File: config.mk
export PLATFORM = asap7
export DESIGN_NAME = uart_rx_fifo_flat
export DESIGN_NICKNAME = d
export VERILOG_FILES = /design/src/rtl/uart_rx_fifo_if.sv /design/src/rtl/uart_rx_fifo.sv /design/src/flat_wrapper.sv
export SDC_FILE = /design/constraint.sdc
export NUM_CORES = 1
export LEC_CHECK = 0
export BUFFER_PORTS_ARGS = -buffer_cell BUFx2_ASAP7_75t_R
export CAP_MARGIN = 40
export CELL_PAD_IN_SITES_DETAIL_PLACEMENT = 1
export CELL_PAD_IN_SITES_GLOBAL_PLACEMENT = 1
export CORE_UTILIZATION = 40
export CORNER = BC
export DETAILED_ROUTE_END_ITERATION = 8
export PLACE_DENSITY = 0.74
export SKIP_CTS_REPAIR_TIMING = 1
export SLEW_MARGIN = 10
export SYNTH_ARGS = -nofsm -noshare
export SYNTH_HDL_FRONTEND = slang
export SYNTH_SLANG_ARGS = --single-unit
File: constraint.sdc
# times in ps, capacitances in fF
create_clock -name clk -period 398 [get_ports clk]
set_input_delay 39.8 -clock clk [delete_from_list [all_inputs] [get_ports clk]]
set_output_delay 39.8 -clock clk [all_outputs]
set_load 5 [all_outputs]
File: src/rtl/uart_rx_fifo_if.sv
// Read-side bus of the UART receiver: FIFO pop handshake, FIFO status,
// frame-in-progress indication and the sticky error flags with their clear.
//   slave  : the receiver (drives data/status, samples rd_en/err_clr)
//   master : the consumer (IOBUS peripheral decoder or testbench)
interface uart_rx_fifo_if #(
  parameter int DATA_BITS = 8,
  parameter int ADDR_W    = 4
);
  logic                 rd_en;
  logic                 err_clr;
  logic [DATA_BITS-1:0] rd_data;
  logic                 empty;
  logic                 full;
  logic [ADDR_W:0]      count;
  logic                 busy;
  logic                 parity_err;
  logic                 frame_err;
  logic                 overrun;

  modport slave (
    input  rd_en, err_clr,
    output rd_data, empty, full, count, busy, parity_err, frame_err, overrun
  );

  modport master (
    output rd_en, err_clr,
    input  rd_data, empty, full, count, busy, parity_err, frame_err, overrun
  );
endinterface

File: src/rtl/uart_rx_fifo.sv
// UART receiver with oversampled majority-vote bit recovery, configurable
// data width / parity / stop bits, a first-word-fall-through RX FIFO and
// sticky error flags.
// Ports:
//   clk    system clock
//   rst_n  asynchronous active-low reset
//   rx     serial input, idle high, asynchronous to clk
//   bus    uart_rx_fifo_if.slave: rd_en, rd_data, empty, full, count, busy,
//          parity_err, frame_err, overrun, err_clr
//
// state | meaning
// IDLE  | line idle, waiting for a falling edge on rx_s
// START | start bit; a voted 1 is treated as a glitch
// DATA  | shifting payload bits in, LSB first
// PAR   | parity bit, mismatch is recorded
// STOP  | stop bit(s); push happens at the final stop-bit vote
// BRK   | stop bit was low; waiting for the line to return high
module uart_rx_fifo #(
  parameter int CLK_DIV    = 4,
  parameter int OVERSAMPLE = 16,
  parameter int DATA_BITS  = 8,
  parameter int PARITY     = 0,
  parameter int STOP_BITS  = 1,
  parameter int FIFO_DEPTH = 16,
  parameter int ADDR_W     = 4
) (
  input  logic          clk,
  input  logic          rst_n,
  input  logic          rx,
  uart_rx_fifo_if.slave bus
);
  localparam int DIV_W = (CLK_DIV > 1) ? $clog2(CLK_DIV) : 1;
  localparam int OS_W  = $clog2(OVERSAMPLE);
  localparam int BC_W  = $clog2(DATA_BITS + 1);
  localparam int MID   = OVERSAMPLE / 2;
  localparam logic [ADDR_W:0] FULL_CNT = (ADDR_W + 1)'(FIFO_DEPTH);

  typedef enum logic [2:0] {IDLE, START, DATA, PAR, STOP, BRK} state_t;

  logic rx_meta_q, rx_s_q, rx_prev_q;
  state_t state_q, state_d;
  logic [DIV_W-1:0]     div_q, div_d;
  logic [OS_W-1:0]      os_q, os_d;
  logic [BC_W-1:0]      bit_q, bit_d;
  logic                 stop_idx_q, stop_idx_d;
  logic [1:0]           smp_q, smp_d;
  logic [DATA_BITS-1:0] shift_q, shift_d;
  logic                 par_bad_q, par_bad_d;
  logic                 busy_q, busy_d;
  logic                 parity_err_q, parity_err_d;
  logic                 frame_err_q, frame_err_d;
  logic                 overrun_q, overrun_d;
  logic [ADDR_W-1:0]    wr_ptr_q, wr_ptr_d, rd_ptr_q, rd_ptr_d;
  logic [ADDR_W:0]      count_q, count_d;
  logic [DATA_BITS-1:0] mem_q [FIFO_DEPTH];

  logic tick, start_edge, decide, bit_end, vote, exp_par;
  logic push, pop, push_ok, full, empty, par_evt, frame_evt;

  assign tick       = (div_q == DIV_W'(CLK_DIV - 1));
  assign start_edge = rx_prev_q & ~rx_s_q;
  assign decide     = tick && (os_q == OS_W'(MID + 1));
  assign bit_end    = tick && (os_q == OS_W'(OVERSAMPLE - 1));
  // Third sample is the live value at the decision tick.
  assign vote       = (smp_q[0] & smp_q[1]) | (smp_q[0] & rx_s_q) | (smp_q[1] & rx_s_q);
  assign exp_par    = (PARITY == 1) ? ~^shift_q : ^shift_q;

  assign full    = (count_q == FULL_CNT);
  assign empty   = (count_q == '0);
  assign pop     = bus.rd_en & ~empty;
  // A full FIFO still accepts a push when the head leaves on the same edge.
  assign push_ok = push & (~full | pop);

  always_comb begin
    state_d    = state_q;
    div_d      = tick ? '0 : div_q + 1'b1;
    os_d       = os_q;
    bit_d      = bit_q;
    stop_idx_d = stop_idx_q;
    smp_d      = smp_q;
    shift_d    = shift_q;
    par_bad_d  = par_bad_q;
    push       = 1'b0;
    par_evt    = 1'b0;
    frame_evt  = 1'b0;

    if (tick) begin
      os_d = bit_end ? '0 : os_q + 1'b1;
      if (os_q == OS_W'(MID - 1)) smp_d[0] = rx_s_q;
      if (os_q == OS_W'(MID))     smp_d[1] = rx_s_q;
    end

    case (state_q)
      IDLE: begin
        os_d       = '0;
        bit_d      = '0;
        stop_idx_d = 1'b0;
        par_bad_d  = 1'b0;
        if (start_edge) begin
          state_d = START;
          div_d   = '0;
        end
      end
      START: begin
        if (decide && vote) state_d = IDLE;
        else if (bit_end)   state_d = DATA;
      end
      DATA: begin
        if (decide) begin
          shift_d = {vote, shift_q[DATA_BITS-1:1]};
          bit_d   = bit_q + 1'b1;
        end
        if (bit_end && bit_q == BC_W'(DATA_BITS))
          state_d = (PARITY != 0) ? PAR : STOP;
      end
      PAR: begin
        if (decide) begin
          par_bad_d = (vote != exp_par);
          par_evt   = (vote != exp_par);
        end
        if (bit_end) state_d = STOP;
      end
      STOP: begin
        if (decide) begin
          if (!vote) begin
            frame_evt = 1'b1;
            state_d   = BRK;
          end else if (stop_idx_q == 1'(STOP_BITS - 1)) begin
            push    = ~par_bad_q;
            state_d = IDLE;
          end else begin
            stop_idx_d = 1'b1;
          end
        end
      end
      BRK:     if (rx_s_q) state_d = IDLE;
      default: state_d = IDLE;
    endcase

    busy_d       = (state_d != IDLE);
    parity_err_d = (parity_err_q & ~bus.err_clr) | par_evt;
    frame_err_d  = (frame_err_q & ~bus.err_clr) | frame_evt;
    overrun_d    = (overrun_q & ~bus.err_clr) | (push & ~push_ok);

    wr_ptr_d = push_ok ? wr_ptr_q + 1'b1 : wr_ptr_q;
    rd_ptr_d = pop ? rd_ptr_q + 1'b1 : rd_ptr_q;
    count_d  = count_q;
    if (push_ok && !pop)      count_d = count_q + 1'b1;
    else if (!push_ok && pop) count_d = count_q - 1'b1;
  end

  always_ff @(posedge clk or negedge rst_n) begin
    if (!rst_n) begin
      rx_meta_q    <= 1'b1;
      rx_s_q       <= 1'b1;
      rx_prev_q    <= 1'b1;
      state_q      <= IDLE;
      div_q        <= '0;
      os_q         <= '0;
      bit_q        <= '0;
      stop_idx_q   <= 1'b0;
      smp_q        <= 2'b11;
      shift_q      <= '0;
      par_bad_q    <= 1'b0;
      busy_q       <= 1'b0;
      parity_err_q <= 1'b0;
      frame_err_q  <= 1'b0;
      overrun_q    <= 1'b0;
      wr_ptr_q     <= '0;
      rd_ptr_q     <= '0;
      count_q      <= '0;
    end else begin
      rx_meta_q    <= rx;
      rx_s_q       <= rx_meta_q;
      rx_prev_q    <= rx_s_q;
      state_q      <= state_d;
      div_q        <= div_d;
      os_q         <= os_d;
      bit_q        <= bit_d;
      stop_idx_q   <= stop_idx_d;
      smp_q        <= smp_d;
      shift_q      <= shift_d;
      par_bad_q    <= par_bad_d;
      busy_q       <= busy_d;
      parity_err_q <= parity_err_d;
      frame_err_q  <= frame_err_d;
      overrun_q    <= overrun_d;
      wr_ptr_q     <= wr_ptr_d;
      rd_ptr_q     <= rd_ptr_d;
      count_q      <= count_d;
    end
  end

  // Storage needs no reset: rd_data is forced to 0 whenever the FIFO is empty.
  always_ff @(posedge clk) begin
    if (push_ok) mem_q[wr_ptr_q] <= shift_q;
  end

  assign bus.rd_data    = empty ? '0 : mem_q[rd_ptr_q];
  assign bus.empty      = empty;
  assign bus.full       = full;
  assign bus.count      = count_q;
  assign bus.busy       = busy_q;
  assign bus.parity_err = parity_err_q;
  assign bus.frame_err  = frame_err_q;
  assign bus.overrun    = overrun_q;
endmodule

File: src/flat_wrapper.sv
// flat-port wrapper written by rule: the top's interface ports become plain ports
module uart_rx_fifo_flat 
#(
  parameter int CLK_DIV    = 4,
  parameter int OVERSAMPLE = 16,
  parameter int DATA_BITS  = 8,
  parameter int PARITY     = 0,
  parameter int STOP_BITS  = 1,
  parameter int FIFO_DEPTH = 16,
  parameter int ADDR_W     = 4
)
  (clk, rst_n, rx, bus_rd_en, bus_err_clr, bus_rd_data, bus_empty, bus_full, bus_count, bus_busy, bus_parity_err, bus_frame_err, bus_overrun);
  uart_rx_fifo_if #(.DATA_BITS(DATA_BITS), .ADDR_W(ADDR_W)) bus_i ();
  input  logic clk;
  input  logic rst_n;
  input  logic rx;
  input wire logic [$bits(bus_i.rd_en)-1:0] bus_rd_en;
  input wire logic [$bits(bus_i.err_clr)-1:0] bus_err_clr;
  output wire logic [$bits(bus_i.rd_data)-1:0] bus_rd_data;
  output wire logic [$bits(bus_i.empty)-1:0] bus_empty;
  output wire logic [$bits(bus_i.full)-1:0] bus_full;
  output wire logic [$bits(bus_i.count)-1:0] bus_count;
  output wire logic [$bits(bus_i.busy)-1:0] bus_busy;
  output wire logic [$bits(bus_i.parity_err)-1:0] bus_parity_err;
  output wire logic [$bits(bus_i.frame_err)-1:0] bus_frame_err;
  output wire logic [$bits(bus_i.overrun)-1:0] bus_overrun;
  assign bus_i.rd_en = bus_rd_en;
  assign bus_i.err_clr = bus_err_clr;
  assign bus_rd_data = bus_i.rd_data;
  assign bus_empty = bus_i.empty;
  assign bus_full = bus_i.full;
  assign bus_count = bus_i.count;
  assign bus_busy = bus_i.busy;
  assign bus_parity_err = bus_i.parity_err;
  assign bus_frame_err = bus_i.frame_err;
  assign bus_overrun = bus_i.overrun;
  uart_rx_fifo #(.CLK_DIV(CLK_DIV), .OVERSAMPLE(OVERSAMPLE), .DATA_BITS(DATA_BITS), .PARITY(PARITY), .STOP_BITS(STOP_BITS), .FIFO_DEPTH(FIFO_DEPTH), .ADDR_W(ADDR_W)) u_core (.clk(clk), .rst_n(rst_n), .rx(rx), .bus(bus_i));
endmodule
=== Yosys cells after proc, flatten, opt, wreduce, memory -nomap -nowiden ===
Memory sizes are Yosys's and may differ from the RTL's.
Index checks and enable logic that the tools add are counted.

* Add/sub/neg operators: 7
* Equal/unequal tests: 17
* Mux-type cells: 38
* Bitwise gates (word level): 22
* Reduce and logical (&&, ||, !) cells: 23

{| class="wikitable"
|+ Operators with widths
! operator !! number
|-
| $mux 3 || 9
|-
| $pmux 3 s6 || 1
|-
| $add 4x1->4 const B || 4
|-
| $eq 4x4->1 const B || 4
|-
| $mux 4 || 4
|-
| $mux 1 || 15
|-
| $and 1x1->1 || 10
|-
| $mux 5 || 2
|-
| $reduce_and 2->1 || 5
|-
| $reduce_bool 2->1 || 5
|-
| $mux 8 || 1
|-
| $ne 2x1->1 const B || 4
|-
| $pmux 4 s2 || 1
|-
| $reduce_xor 8->1 || 1
|-
| $eq 3x2->1 const B || 2
|-
| $eq 3x3->1 const B || 2
|-
| $logic_and 1x1->1 || 6
|-
| $mux 2 || 3
|-
| $not 1->1 || 6
|-
| $or 1x1->1 || 6
|-
| $add 5x1->5 const B || 1
|-
| $eq 5x5->1 const B || 1
|-
| $logic_not 5->1 || 1
|-
| $sub 5x1->5 const B || 1
|-
| 10 further kinds || 12
|}

* Flip-flop bits (word level): 45
* Bits in writable memories: 128
* Input port bits: 5
* Output and inout bits: 19
* Logic and storage cells: 127
* Memories kept: 1

{| class="wikitable"
|+ Memory list
! name !! words !! width !! rd ports !! clocked after Yosys merged registers in !! write ports !! line !! text
|-
| u_core.mem_q || 16 || 8 || 1 || 0 || 1 || uart_rx_fifo.sv:55 || <nowiki>logic [DATA_BITS-1:0] mem_q [FIFO_DEPTH];</nowiki>
|}

=== Logic depth before layout (Yosys ltp) ===
Gate-level depths: netlist of the first run.

* Depth after elaboration: 11
* Gate-level depth with buffers: 11
* Depth with buffers taken out: 10

=== Worst setup path after synthesis of the first run ===
Ideal clock, no wire load.

* Path type: register to register
* Start: register u_core.count_q[2], in the netlist u_core.bus.count[2]
* End: register u_core.count_q[3], in the netlist u_core.bus.count[3]
* Library setup time: 14.7 ps
* Arrival: 291.1 ps
* Required time: 383.3 ps
* Path slack: 92.2 ps
* Cell stages (with the launch flop): 12
* Path buffers: 1
* Clock period less this slack: 305.8 ps
* Path through: DFFASRHQNx1 > AND4x1 > NAND2x1 > INVx3 > NOR2x1 > OR4x1 > BUFx3 > FAx1 > FAx1 > NAND2x1 > OAI22x1 > XNOR2x2

* Word-level cells in the longest chain between the ends: 8
* Elaborated cells on any way between the ends: 16
* Classes of those cells: add/sub (2); eq/ne (1); mux (2); bitwise (5); reduce/logical (6)

{| class="wikitable"
|+ RTL lines
! element !! line !! text
|-
| from (decl) || uart_rx_fifo.sv:54 || <nowiki>logic [ADDR_W:0] count_q, count_d;</nowiki>
|-
| from (signal assigned) || uart_rx_fifo.sv:190 || <nowiki>count_q <= count_d;</nowiki>
|-
| $logic_not 5->1 (*) || uart_rx_fifo.sv:69 || <nowiki>assign empty = (count_q == '0);</nowiki>
|-
| via bus_empty || flat_wrapper.sv:20 || <nowiki>output wire logic [$bits(bus_i.empty)-1:0] bus_empty;</nowiki>
|-
| $not 1->1 (*) || uart_rx_fifo.sv:70 || <nowiki>assign pop = bus.rd_en & ~empty;</nowiki>
|-
| $and 1x1->1 (*) || uart_rx_fifo.sv:70 ||
|-
| $or 1x1->1 || uart_rx_fifo.sv:72 || <nowiki>assign push_ok = push & (~full | pop);</nowiki>
|-
| $and 1x1->1 || uart_rx_fifo.sv:72 ||
|-
| $logic_not 1->1 || uart_rx_fifo.sv:149 || <nowiki>else if (!push_ok && pop) count_d = count_q - 1'b1;</nowiki>
|-
| $logic_and 1x1->1 || uart_rx_fifo.sv:149 ||
|-
| $reduce_bool 2->1 (no line) || n/a ||
|}

The timed path passes the listed nets; every way through them passes the cells marked *. The select of a mux whose other input is x is not followed.
A chain may end at the register's enable or synchronous reset.

=== Worst setup path after layout of the first run ===
* Start: register u_core.rd_ptr_q[2]
* End: output port bus_rd_data[2]

* Word-level cells in the longest chain between the ends: 2

{| class="wikitable"
|+ RTL lines
! element !! line !! text
|-
| from (decl) || uart_rx_fifo.sv:53 || <nowiki>logic [ADDR_W-1:0] wr_ptr_q, wr_ptr_d, rd_ptr_q, rd_ptr_d;</nowiki>
|-
| from (signal assigned) || uart_rx_fifo.sv:189 || <nowiki>rd_ptr_q <= rd_ptr_d;</nowiki>
|-
| $mem_v2 16x8 || n/a ||
|-
| $mux 8 || uart_rx_fifo.sv:199 || <nowiki>assign bus.rd_data = empty ? '0 : mem_q[rd_ptr_q];</nowiki>
|-
| to (decl) || flat_wrapper.sv:19 || <nowiki>output wire logic [$bits(bus_i.rd_data)-1:0] bus_rd_data;</nowiki>
|}

Every way passes these cells.

==> results.env, run 1 <==
PATH_MAX_FANOUT=33
RUN_STATUS='completed'
DRT-VIAS-PER-INSTANCE=7.43
SYNTH-MAIN-FF-CELL='DFFHQNx1'
WORST-ENDPOINT-REQUIRED_PS=358
NETLIST.AREA_LEADER.SHARE_PCT=29.2
FINAL.MIN_CLOCK_PERIOD_PS=348
GRT_UTIL_ALL_LAYERS_PCT=8.60
DP.CELLS=1101
DIEHEIGHT_UM=19.9
REG2REG_SETUP_SLACK_PS=64
TIMING.RR.START='u_core.state_q[0]'
DRIVE_ABOVE_1_SHARE_PCT=32.0
DP_HPWL_UM=1850
MAX-SLEW-MARGIN-REL_PCT=49.3
SEQUENTIAL_SHARE_OF_THE_SYNTHESIZED_AREA_PCT=42.6
GRT_START_MAX_NET_PINS=66
SEQUENTIALPOWERSHARE_PCT=32.1
SYNTHARSTFLOPSHARE_PCT=26.0
SYN_TO_FINAL_GROWTH_PCT=8.26
CLOCKPOWERSHARE_PCT=32.3
MULTI_INPUT_COMB_AREA_UM2=63.7
CTS-ROOT-TO-SINK-BUFFERS=2
POWER.SWITCHING_FRACTION_PCT=34.3
FIRST_ITER_VIOLATIONS=141
DETAIL_ROUTE.FIRST_PASS.ITERATIONS=4
OVERFLOW=0
CTS_MADE_BUFFERS=17
YOSYS_WARNINGS=1
ACHIEVABLE-FREQUENCY_MHz=2870
PERIOD_UTILIZATION_POST_ROUTE_PCT=87.4
INTERNAL_POWER_mW=1.36
WORST_SETUP_SP_TYPE='flip-flop'
NUMBER_OF_GLOBAL_ROUTE_VIAS_BEFORE_REPAIR=7865
SYNTHESIS.INSTANCES=955
NET-SWITCHING-POWER_mW=0.709
N_FILL_CELL=1903
MAXCAPVIOLATIONS=0
IO-PIN-COUNT=24
FINALSETUPVIOLATIONS=0
YOSYS-TOP-CELLS-COUNT='AOI21x1, DFFHQNx1, AND2x2'
MAIN_AREA_CONTRIBUTORS_AFTER_SYNTHESIS='DFFHQNx1, DFFASRHQNx1, AOI21x1'
PLACE.PORT_BUFFERS=23
GRT_FIRST_PASS_WIRELENGTH_UM=4200
SYN_AREA_UM2=128
POWER_DENSITY_nW_PER_UM2=14900
STDCELL_COUNT=1137
CLK_TRANSITION_REPORTED_PATHS_PS=16
POWER.SHARE.COMBINATIONAL_PCT=35.7
FLIP_FLOP_AND_LATCH_AREA_UM2=54.4
DESIGN.CORE.AREA_UM2=313
YS_SEQ_ELEMENTS=173
DIE_AREA_UM2=395
CLOCK_TREE_FROM_TRITONCTS='built'
DRT-WIRELENGTH-PER-CELL_UM=2.39
STATIC-LEAKAGE-POWER_nW=89.3
WORSTHOLDPATHTYPE='in2async'
ROUTE.DETAILED.DRC=0
GP_CONGESTION=0.549
YOSYS.CELL_TYPES.COUNT=35
ENDPOINT_KIND='output pin'
TOTALWIRELENGTH_UM=2710
NUMBER_OF_CLOCK_SINKS=173
SETUP.WORST_PATH.CLASS='reg2out'
DIODES=0
TIMING.CLOCK.SKEW_PS=5.05
ROUTE.VIAS.TOTAL=8452
REGTOREGENDPOINT='u_core.bus.count[3]'
ROUTE.ANTENNA.REMAINING_NETS=0
SYNTH_AREA_PER_INST_UM2=0.134
HOLD_VIOLATIONS=0
DESIGN.FINAL.NETS=1001
CTSHTREEMAXLEVEL=4
REG2REGPATHDEPTH=8
VDD.IR_DROP.WORST_mV=5.83
FLOORPLAN.INITIALDENSITY_PCT=40.8
SYNTH.LARGEST_AREA_CELL='DFFHQNx1'
FINALSETUPTNS_PS=0
DIE_WIDTH_UM=19.9
SYNTH.MOST_COMMON_CELL='AOI21x1'
RSZ_0062_RAISED_AFTER_GLOBAL_ROUTING='false'
ROW_COUNT=65
CLOCKROOTBUFFER='BUFx4'
SLEW_VIOL_FINAL=0
CP_DATA_ARRIVAL_TIME_PS=308
WORST_SLEW_PIN_SLEW_PS=162
WORST_SKEW_PAIR_LATER_PIN_LATENCY_PS=65
layer usage:
| layer | GRT usage [%] | routed length (um) | vias up |
|---|---|---|---|
| M5 | 1.56 | 27 | 0 |
| M6 | 0 | 0 | 0 |
| M7 | 0 | 0 | - |
| M4 | 1.87 | 169 | 22 |
| M1 | - | - | 3244 |
| M2 | 20.2 | 1130 | 4875 |
| M3 | 18.0 | 1390 | 311 |
critical path, stage by stage, from the launching register on:
cell	delay, ps
DFFASRHQNx1	44
INVx1	57
OA211x2	60
OR3x1	22
AND3x1	15
OA21x2	18
BUFx2	20
per-stage QoR:
stage | instance area [um^2] | power, mW | setup WS [ps] | utilization (%) | hold WS [ps]
2_1_floorplan | 130 | 1.29 | 92.2 | - | 14.0
3_3_place_gp | 131 | 1.41 | 79.0 | 41.9 | 31.5
3_5_place_dp | 131 | 1.42 | 70.9 | 42.0 | 32.1
4_1_cts | 138 | 2.08 | 44.9 | 44.1 | -30.0
5_1_grt | 138 | 2.12 | 35.3 | 44.2 | 4.84
6_report | 138 | 2.07 | 50.0 | 44.2 | 5.69
area by class of cell:
type | count | share of cell area, %
clock buffer | 22 | 3.64
clock inverter | 10 | 1.06
inverter | 98 | 3.12
multi-input combinational | 616 | 46.0
sequential | 173 | 39.3
tap | 130 | 2.74
tie | 45 | 1.42
timing repair buffer | 43 | 2.65
cell families (layout without fill, tap and decap cells):
group	Yosys count	after routing	share of synthesized area, %
flip-flops	173	173	42.6
XOR/XNOR	20	20	2.51
buffers and inverters	165	173	7.55
AND/OR/NAND/NOR	331	331	23.6
other	1	45	0.0342
adder cells (fa/ha/maj)	3	3	0.422
AO/OA/AOI/OAI	262	262	23.3
how the worst max path moves through the flow:
stage,startpoint,endpoint,slack [ps],depth (start not counted)
3_3_place_gp,u_core.state_q[0],u_core.bus.count[3],79,8
6_report,u_core.rd_ptr_q[2],bus_rd_data[2],50,6
3_5_place_dp,u_core.state_q[0],u_core.bus.count[3],71,8
4_1_cts,u_core.rd_ptr_q[2],bus_rd_data[7],45,6
2_1_floorplan,u_core.bus.count[2],u_core.bus.count[3],92,11
5_1_grt,u_core.rd_ptr_q[2],bus_rd_data[7],35,6
registers in the layout, summed over array words and instances, names as in the netlist, 2 cells and up:
signal / flops
u_core.shift_q: 8
u_core.state_q: 3
u_core.bus.count: 5
u_core.bit_q: 4
u_core.wr_ptr_q: 4
u_core.mem_q: 128
u_core.div_q: 2
u_core.rd_ptr_q: 4
u_core.smp_q: 2
u_core.os_q: 4
power groups by stage:
stage	Sequential (mW)	Combinational [mW]	Clock [mW]
after global routing	0.664	0.767	0.692
after CTS	0.663	0.741	0.672
after floorplan	0.674	0.618	0
after global placement	0.682	0.723	0
final	0.662	0.737	0.667
after detailed placement	0.683	0.739	0
layout by cell type (no fill, tap or decap), types with 7 or more instances in the layout:
| cell | n |
|---|---|
| DFFASRHQNx1 | 45 |
| AOI21x1 | 137 |
| BUFx2 | 27 |
| NOR2x1 | 19 |
| OR5x1 | 18 |
| BUFx3 | 14 |
| OA21x2 | 43 |
| AND3x1 | 43 |
| INVx1 | 97 |
| OA211x2 | 66 |
| DFFHQNx1 | 128 |
| BUFx10 | 16 |
| AND2x2 | 106 |
| OR3x1 | 42 |
| NAND2x1 | 80 |
| AO21x1 | 7 |
| XNOR2x2 | 18 |
| TIEHIx1 | 45 |
(Power assumes the default switching activity.)
==> run 2: changes to the inputs <==
--- a/config.mk
+++ b/config.mk
@@ -5,13 +5,13 @@
 export SDC_FILE = /design/constraint.sdc
 export NUM_CORES = 1
 export LEC_CHECK = 0
-export BUFFER_PORTS_ARGS = -buffer_cell BUFx2_ASAP7_75t_R
 export CAP_MARGIN = 40
 export CELL_PAD_IN_SITES_DETAIL_PLACEMENT = 1
 export CELL_PAD_IN_SITES_GLOBAL_PLACEMENT = 1
 export CORE_UTILIZATION = 40
 export CORNER = BC
 export DETAILED_ROUTE_END_ITERATION = 8
+export DONT_BUFFER_PORTS = 1
 export PLACE_DENSITY = 0.74
 export SKIP_CTS_REPAIR_TIMING = 1
 export SLEW_MARGIN = 10
==> results.env, run 2 (same netlist as run 1, synthesis figures left out) <==
DRT-VIAS-PER-INSTANCE=7.45  # +0.19%
MAXCAPVIOLATIONS=0  # unchanged
CTS-ROOT-TO-SINK-BUFFERS=2  # unchanged
MULTI_INPUT_COMB_AREA_UM2=63.7  # unchanged
DIEHEIGHT_UM=19.9  # unchanged
FIRST_ITER_VIOLATIONS=206  # +46%
FLIP_FLOP_COUNT_OF_THE_LARGEST_REGISTER_ALL_COPIES_AND_WORDS_ADDED=128  # unchanged
CLOCK_TREE_FROM_TRITONCTS='built'
ROUTED-WL-M3_UM=1400  # +1.0%
STATIC-LEAKAGE-POWER_nW=88.5  # -0.94%
FLOORPLAN.INITIALDENSITY_PCT=40.8  # unchanged
GRT_START_MAX_NET_PINS=46  # -30%
FINAL.MIN_CLOCK_PERIOD_PS=354  # +5.84 ps
OVERFLOW=0  # unchanged
PATH_MAX_FANOUT=24  # -27%
MOSTFREQUENTLAYOUTCELL='AOI21x1'
DRT-WIRELENGTH-PER-CELL_UM=2.42  # +1.3%
FINALSETUPVIOLATIONS=0  # unchanged
CLOCKROOTBUFFER='BUFx4'
DP_HPWL_UM=1860  # +0.73%
ROUTE.DETAILED.DRC=0  # unchanged
DIE_WIDTH_UM=19.9  # unchanged
DESIGN.FINAL.NETS=987  # -1.4%
FIN_UTIL_PCT=43.8  # -0.44 points
RSZ_0062_RAISED_AFTER_GLOBAL_ROUTING='false'
NUMBER_OF_CLOCK_SINKS=173  # unchanged
CTS_MADE_BUFFERS=17  # unchanged
FLIP_FLOP_AND_LATCH_AREA_UM2=54.4  # unchanged
NUMBER_OF_GLOBAL_ROUTE_VIAS_BEFORE_REPAIR=7791  # -0.94%
POWER_DENSITY_nW_PER_UM2=14700  # -1.8%
PLACE.PORT_BUFFERS=0  # -100%
DRIVE_ABOVE_1_SHARE_PCT=31.0  # -0.96 points
CP_DATA_ARRIVAL_TIME_PS=314  # +6 ps
IO-PIN-COUNT=24  # unchanged
GP_CONGESTION=0.560  # +1.9%
ROW_COUNT=65  # unchanged
REGMOSTFLOPS='u_core.mem_q'
HOLD_VIOLATIONS=0  # unchanged
ACHIEVABLE-FREQUENCY_MHz=2830  # -1.7%
TOTALWIRELENGTH_UM=2720  # about the same
DETAIL_ROUTE_M4_WL_UM=171  # +1.2%
DESIGN.CORE.AREA_UM2=313  # unchanged
ROUTE.ANTENNA.REMAINING_NETS=0  # unchanged
WORST-ENDPOINT-REQUIRED_PS=358  # about the same
SETUP.WORST_PATH.CLASS='reg2out'
CTSHTREEMAXLEVEL=4  # unchanged
MOST_FREQUENT_CELLS_IN_THE_LAYOUT='AOI21x1, DFFHQNx1, AND2x2'
ROUTE.VIAS.TOTAL=8364  # -1.0%
CLK_TRANSITION_REPORTED_PATHS_PS=14  # -2 ps
DETAIL_ROUTE.FIRST_PASS.ITERATIONS=4  # unchanged
SLEW_VIOL_FINAL=0  # unchanged
WORSTHOLDPATHTYPE='in2reg'
FINALSETUPTNS_PS=0  # unchanged
WORST_SLEW_PIN_SLEW_PS=158  # -4.59 ps
GRT_UTIL_ALL_LAYERS_PCT=8.74  # +0.15 points
VDD.IR_DROP.WORST_mV=4.62  # -21%
DIODES=0  # unchanged
MAX-SLEW-MARGIN-REL_PCT=50.8  # +1.4 points
WORST_SETUP_SP_TYPE='flip-flop'
GRT_FIRST_PASS_WIRELENGTH_UM=4250  # +1.2%
DP.CELLS=1083  # -1.6%
RUN_STATUS='completed'
N_FILL_CELL=1885  # -0.95%
WIRELENGTH_M2_UM=1100  # -2.4%
WORST_SKEW_PAIR_LATER_PIN_LATENCY_PS=67  # about the same
PERIOD_UTILIZATION_POST_ROUTE_PCT=88.9  # +1.5 points
DIE_AREA_UM2=395  # unchanged
SYN_TO_FINAL_GROWTH_PCT=7.18
ENDPOINT_KIND='output pin'
STDCELL_COUNT=1123  # -1.2%
TIMING.CLOCK.SKEW_PS=6.41  # +1.36 ps
[run 2: cell count changes in the layout (fill, tap and decap cells not counted), moves of 3 or more]
| cell | previous run | this run |
|---|---|---|
| BUFx2 | 27 | 8 |
| INVx5 | 4 | 1 |
| BUFx3 | 14 | 19 |
| INVx3 | 2 | 5 |
[run 2: final timing paths]
kind | depth (start not counted) | end | slack (ps) | startpoint
max in group asynchronous | 1 | u_core.rx_meta_q | 329 | rst_n
setup reg to reg | 10 | u_core.bus.count[3] | 62 | u_core.bus.count[2]
setup / recovery | 6 | bus_rd_data[0] | 44 | u_core.rd_ptr_q[0]
hold reg to reg | 1 | u_core.rx_s_q | 28 | u_core.rx_meta_q
hold / removal | 4 | u_core.bus.overrun | 4 | bus_err_clr
min in group asynchronous | 1 | u_core.bit_q[1] | 5 | rst_n
[run 2: worst max-delay path, cell delays in order (launching register included)]
cell	delay, ps
DFFASRHQNx1	100
BUFx6f	35
NAND2x1	8
OA211x2	27
OR3x1	22
AND3x1	14
OA21x2	23
[run 2: cell type report]
class | count | area share, %
sequential | 173 | 39.7
clock inverter | 8 | 0.714
tap | 130 | 2.77
timing repair buffer | 29 | 1.85
clock buffer | 24 | 3.84
tie | 45 | 1.44
multi-input combinational | 616 | 46.5
inverter | 98 | 3.15
[run 2: per-layer routing]
| metal | track usage [%] | vias to the layer above | part of all wire, % |
|---|---|---|---|
| M7 | 0 | - | 0 |
| M6 | 0 | 0 | 0 |
| M5 | 1.80 | 0 | 1.4 |
| M4 | 2.50 | 34 | 6.3 |
| M3 | 18.5 | 279 | 52 |
| M2 | 19.6 | 4835 | 41 |
| M1 | - | 3216 | - |
[run 2: per-stage QoR]
stage | worst slack (ps) | total power, mW | cell area, um^2 | hold slack [ps]
finish | 44.1 | 2.01 | 137 | 4.39
global route | 31.6 | 2.06 | 137 | 2.31
CTS | 44.2 | 2.01 | 136 | -46.0
detailed placement | 63.7 | 1.36 | 130 | 24.0
global placement | 69.8 | 1.36 | 130 | 24.0
floorplan | 92.2 | 1.29 | 130 | 14.0
[run 2: power breakdown]
part | internal, mW | switching [mW]
Combinational | 0.308 | 0.360
Clock | 0.388 | 0.274
Sequential | 0.633 | 0.0432
==> run 3: changes to the inputs <==
--- a/config.mk
+++ b/config.mk
@@ -12,7 +12,7 @@
 export CORNER = BC
 export DETAILED_ROUTE_END_ITERATION = 8
 export DONT_BUFFER_PORTS = 1
-export PLACE_DENSITY = 0.74
+export PLACE_DENSITY_LB_ADDON = 0.25
 export SKIP_CTS_REPAIR_TIMING = 1
 export SLEW_MARGIN = 10
 export SYNTH_ARGS = -nofsm -noshare
==> results.env, run 3 (same netlist as run 1, synthesis figures left out) <==
PATH_MAX_FANOUT=52  # +120%
SYN_TO_FINAL_GROWTH_PCT=6.71
CPLARGESTDELAYFAMILY='flip-flops'
FLIP_FLOP_COUNT_OF_THE_LARGEST_REGISTER_ALL_COPIES_AND_WORDS_ADDED=128  # unchanged
FIRST_ITER_VIOLATIONS=134  # -35%
CTS_MADE_BUFFERS=17  # unchanged
CLK_TRANSITION_REPORTED_PATHS_PS=15  # about the same
FLOORPLAN.INITIALDENSITY_PCT=40.8  # unchanged
GRT_UTIL_ALL_LAYERS_PCT=8.72  # -0.024 points
CTS-ROOT-TO-SINK-BUFFERS=2  # unchanged
STDCELL_COUNT=1119  # -0.36%
STDCELL_AREA_UM2=136  # -0.44%
MOST_FREQUENT_CELLS_IN_THE_LAYOUT='AOI21x1, DFFHQNx1, AND2x2'
TIMING.CLOCK.SKEW_PS=5.69  # -0.715 ps
VDD.IR_DROP.WORST_mV=3.74  # -19%
PERIOD_UTILIZATION_POST_ROUTE_PCT=86.8  # -2.1 points
CELL_CHAIN_CRITICAL_PATH='BUFx6f > NAND2x1 > OA211x2 > OR3x1 > AND3x1 > OA21x2'
NUMBER_OF_CLOCK_SINKS=173  # unchanged
WORST_PATH_LARGEST_CELL_DELAY_PS=77  # -22 ps
DESIGN.FINAL.NETS=983  # -0.41%
CLOCKROOTBUFFER='BUFx4'
GRT_FIRST_PASS_WIRELENGTH_UM=4180  # -1.7%
DRT-WIRELENGTH-PER-CELL_UM=2.44  # +0.99%
DIODES=0  # unchanged
DP_HPWL_UM=1830  # -1.7%
PLACE.PORT_BUFFERS=0  # unchanged
WORST_SETUP_SP_TYPE='flip-flop'
RSZ_0062_RAISED_AFTER_GLOBAL_ROUTING='false'
MAX-SLEW-MARGIN-REL_PCT=45.9  # -4.9 points
DIE_WIDTH_UM=19.9  # unchanged
SLEW_VIOL_FINAL=0  # unchanged
SLOWEST_STAGE='DFFASRHQNx1'
ACHIEVABLE-FREQUENCY_MHz=2900  # +2.5%
FINALSETUPTNS_PS=0  # unchanged
MAXCAPVIOLATIONS=0  # unchanged
DIEHEIGHT_UM=19.9  # unchanged
DESIGN.CORE.AREA_UM2=313  # unchanged
CP_DATA_ARRIVAL_TIME_PS=306  # -8 ps
GP_CONGESTION=0.540  # -3.6%
FINALSETUPVIOLATIONS=0  # unchanged
RUN_STATUS='completed'
REGMOSTFLOPS='u_core.mem_q'
DP.CELLS=1079  # -0.37%
POWER.TOTAL_mW=1.96  # -2.4%
N_FILL_CELL=1893  # +0.42%
ROUTE.VIAS.TOTAL=8312  # -0.62%
STATIC-LEAKAGE-POWER_nW=87.6  # -0.96%
TOTALWIRELENGTH_UM=2730  # +0.63%
FLIP_FLOP_AND_LATCH_AREA_UM2=54.4  # unchanged
WORST_SLEW_PIN_SLEW_PS=173  # +15.6 ps
ROUTE.ANTENNA.REMAINING_NETS=0  # unchanged
SETUP.WORST_PATH.CLASS='reg2out'
WORSTHOLDPATHTYPE='in2async'
ROW_COUNT=65  # unchanged
MULTI_INPUT_COMB_AREA_UM2=63.7  # unchanged
MOSTFREQUENTLAYOUTCELL='AOI21x1'
DETAIL_ROUTE.FIRST_PASS.ITERATIONS=4  # unchanged
ENDPOINT_KIND='output pin'
DRIVE_ABOVE_1_SHARE_PCT=30.7  # -0.28 points
FINAL.MIN_CLOCK_PERIOD_PS=345  # -8.49 ps
POSTPLACECELLAREA_UM2=130  # -0.27%
DRT-VIAS-PER-INSTANCE=7.43  # -0.27%
WORST-ENDPOINT-REQUIRED_PS=358  # about the same
TIMING.CRITICAL_PATH.BUF_INV=1  # unchanged
ROUTE.DETAILED.DRC=0  # unchanged
GRT_START_MAX_NET_PINS=53  # +15%
IO-PIN-COUNT=24  # unchanged
POWER_DENSITY_nW_PER_UM2=14400  # -1.9%
OVERFLOW=0  # unchanged
CLOCK_TREE_FROM_TRITONCTS='built'
NUMBER_OF_GLOBAL_ROUTE_VIAS_BEFORE_REPAIR=7537  # -3.3%
CTSHTREEMAXLEVEL=4  # unchanged
HOLD_VIOLATIONS=0  # unchanged
DIE_AREA_UM2=395  # unchanged
WORST_SKEW_PAIR_LATER_PIN_LATENCY_PS=66  # about the same
[run 3: changes by cell type in the layout (fill, tap and decap cells not counted), sizes merged]
cell     change
BUF          -8
INV          +3
CKINVDC      +1
[run 3: power breakdown]
part	switching (mW)	leakage (nW)	internal (mW)
registers	0.0366	20.7	0.633
logic	0.371	61.8	0.300
clock network	0.287	5.17	0.333
[run 3: metal layers]
metal | up-vias | wire (um) | track usage, %
M7 | - | 0 | 0
M2 | 4771 | 1160 | 21.0
M1 | 3208 | - | -
M3 | 291 | 1360 | 17.6
M6 | 0 | 0 | 0
M4 | 42 | 172 | 2.12
M5 | 0 | 39 | 1.72
[run 3: through the flow]
stage,setup slack (ps),hold WS [ps],utilization (%)
5_1_grt,40.1,2.07,43.6
6_report,52.6,0.706,43.6
4_1_cts,57.6,-46.3,43.4
3_5_place_dp,62.5,29.9,41.5
3_3_place_gp,69.0,29.9,41.5
2_1_floorplan,92.2,14.0,-
[run 3: final timing paths]
kind / start / end / slack, ps / depth (start not counted)
hold reg to reg: u_core.rx_meta_q / u_core.rx_s_q / 31 / 1
max in group asynchronous: rst_n / u_core.smp_q[1] / 332 / 1
setup reg to reg: u_core.bus.count[2] / u_core.bus.count[3] / 61 / 10
min in group clk: bus_err_clr / u_core.bus.frame_err / 7 / 4
hold / removal: rst_n / u_core.bit_q[0] / 0.7 / 1
setup / recovery: u_core.rd_ptr_q[0] / bus_rd_data[4] / 53 / 6
[run 3: area by class of cell]
class                      count  share of cell area [%]
sequential                   173                    39.9
tap                          130                    2.78
clock inverter                12                    1.20
clock buffer                  20                    3.20
inverter                      98                    3.17
tie                           45                    1.44
timing repair buffer          25                    1.60
multi-input combinational    616                    46.7
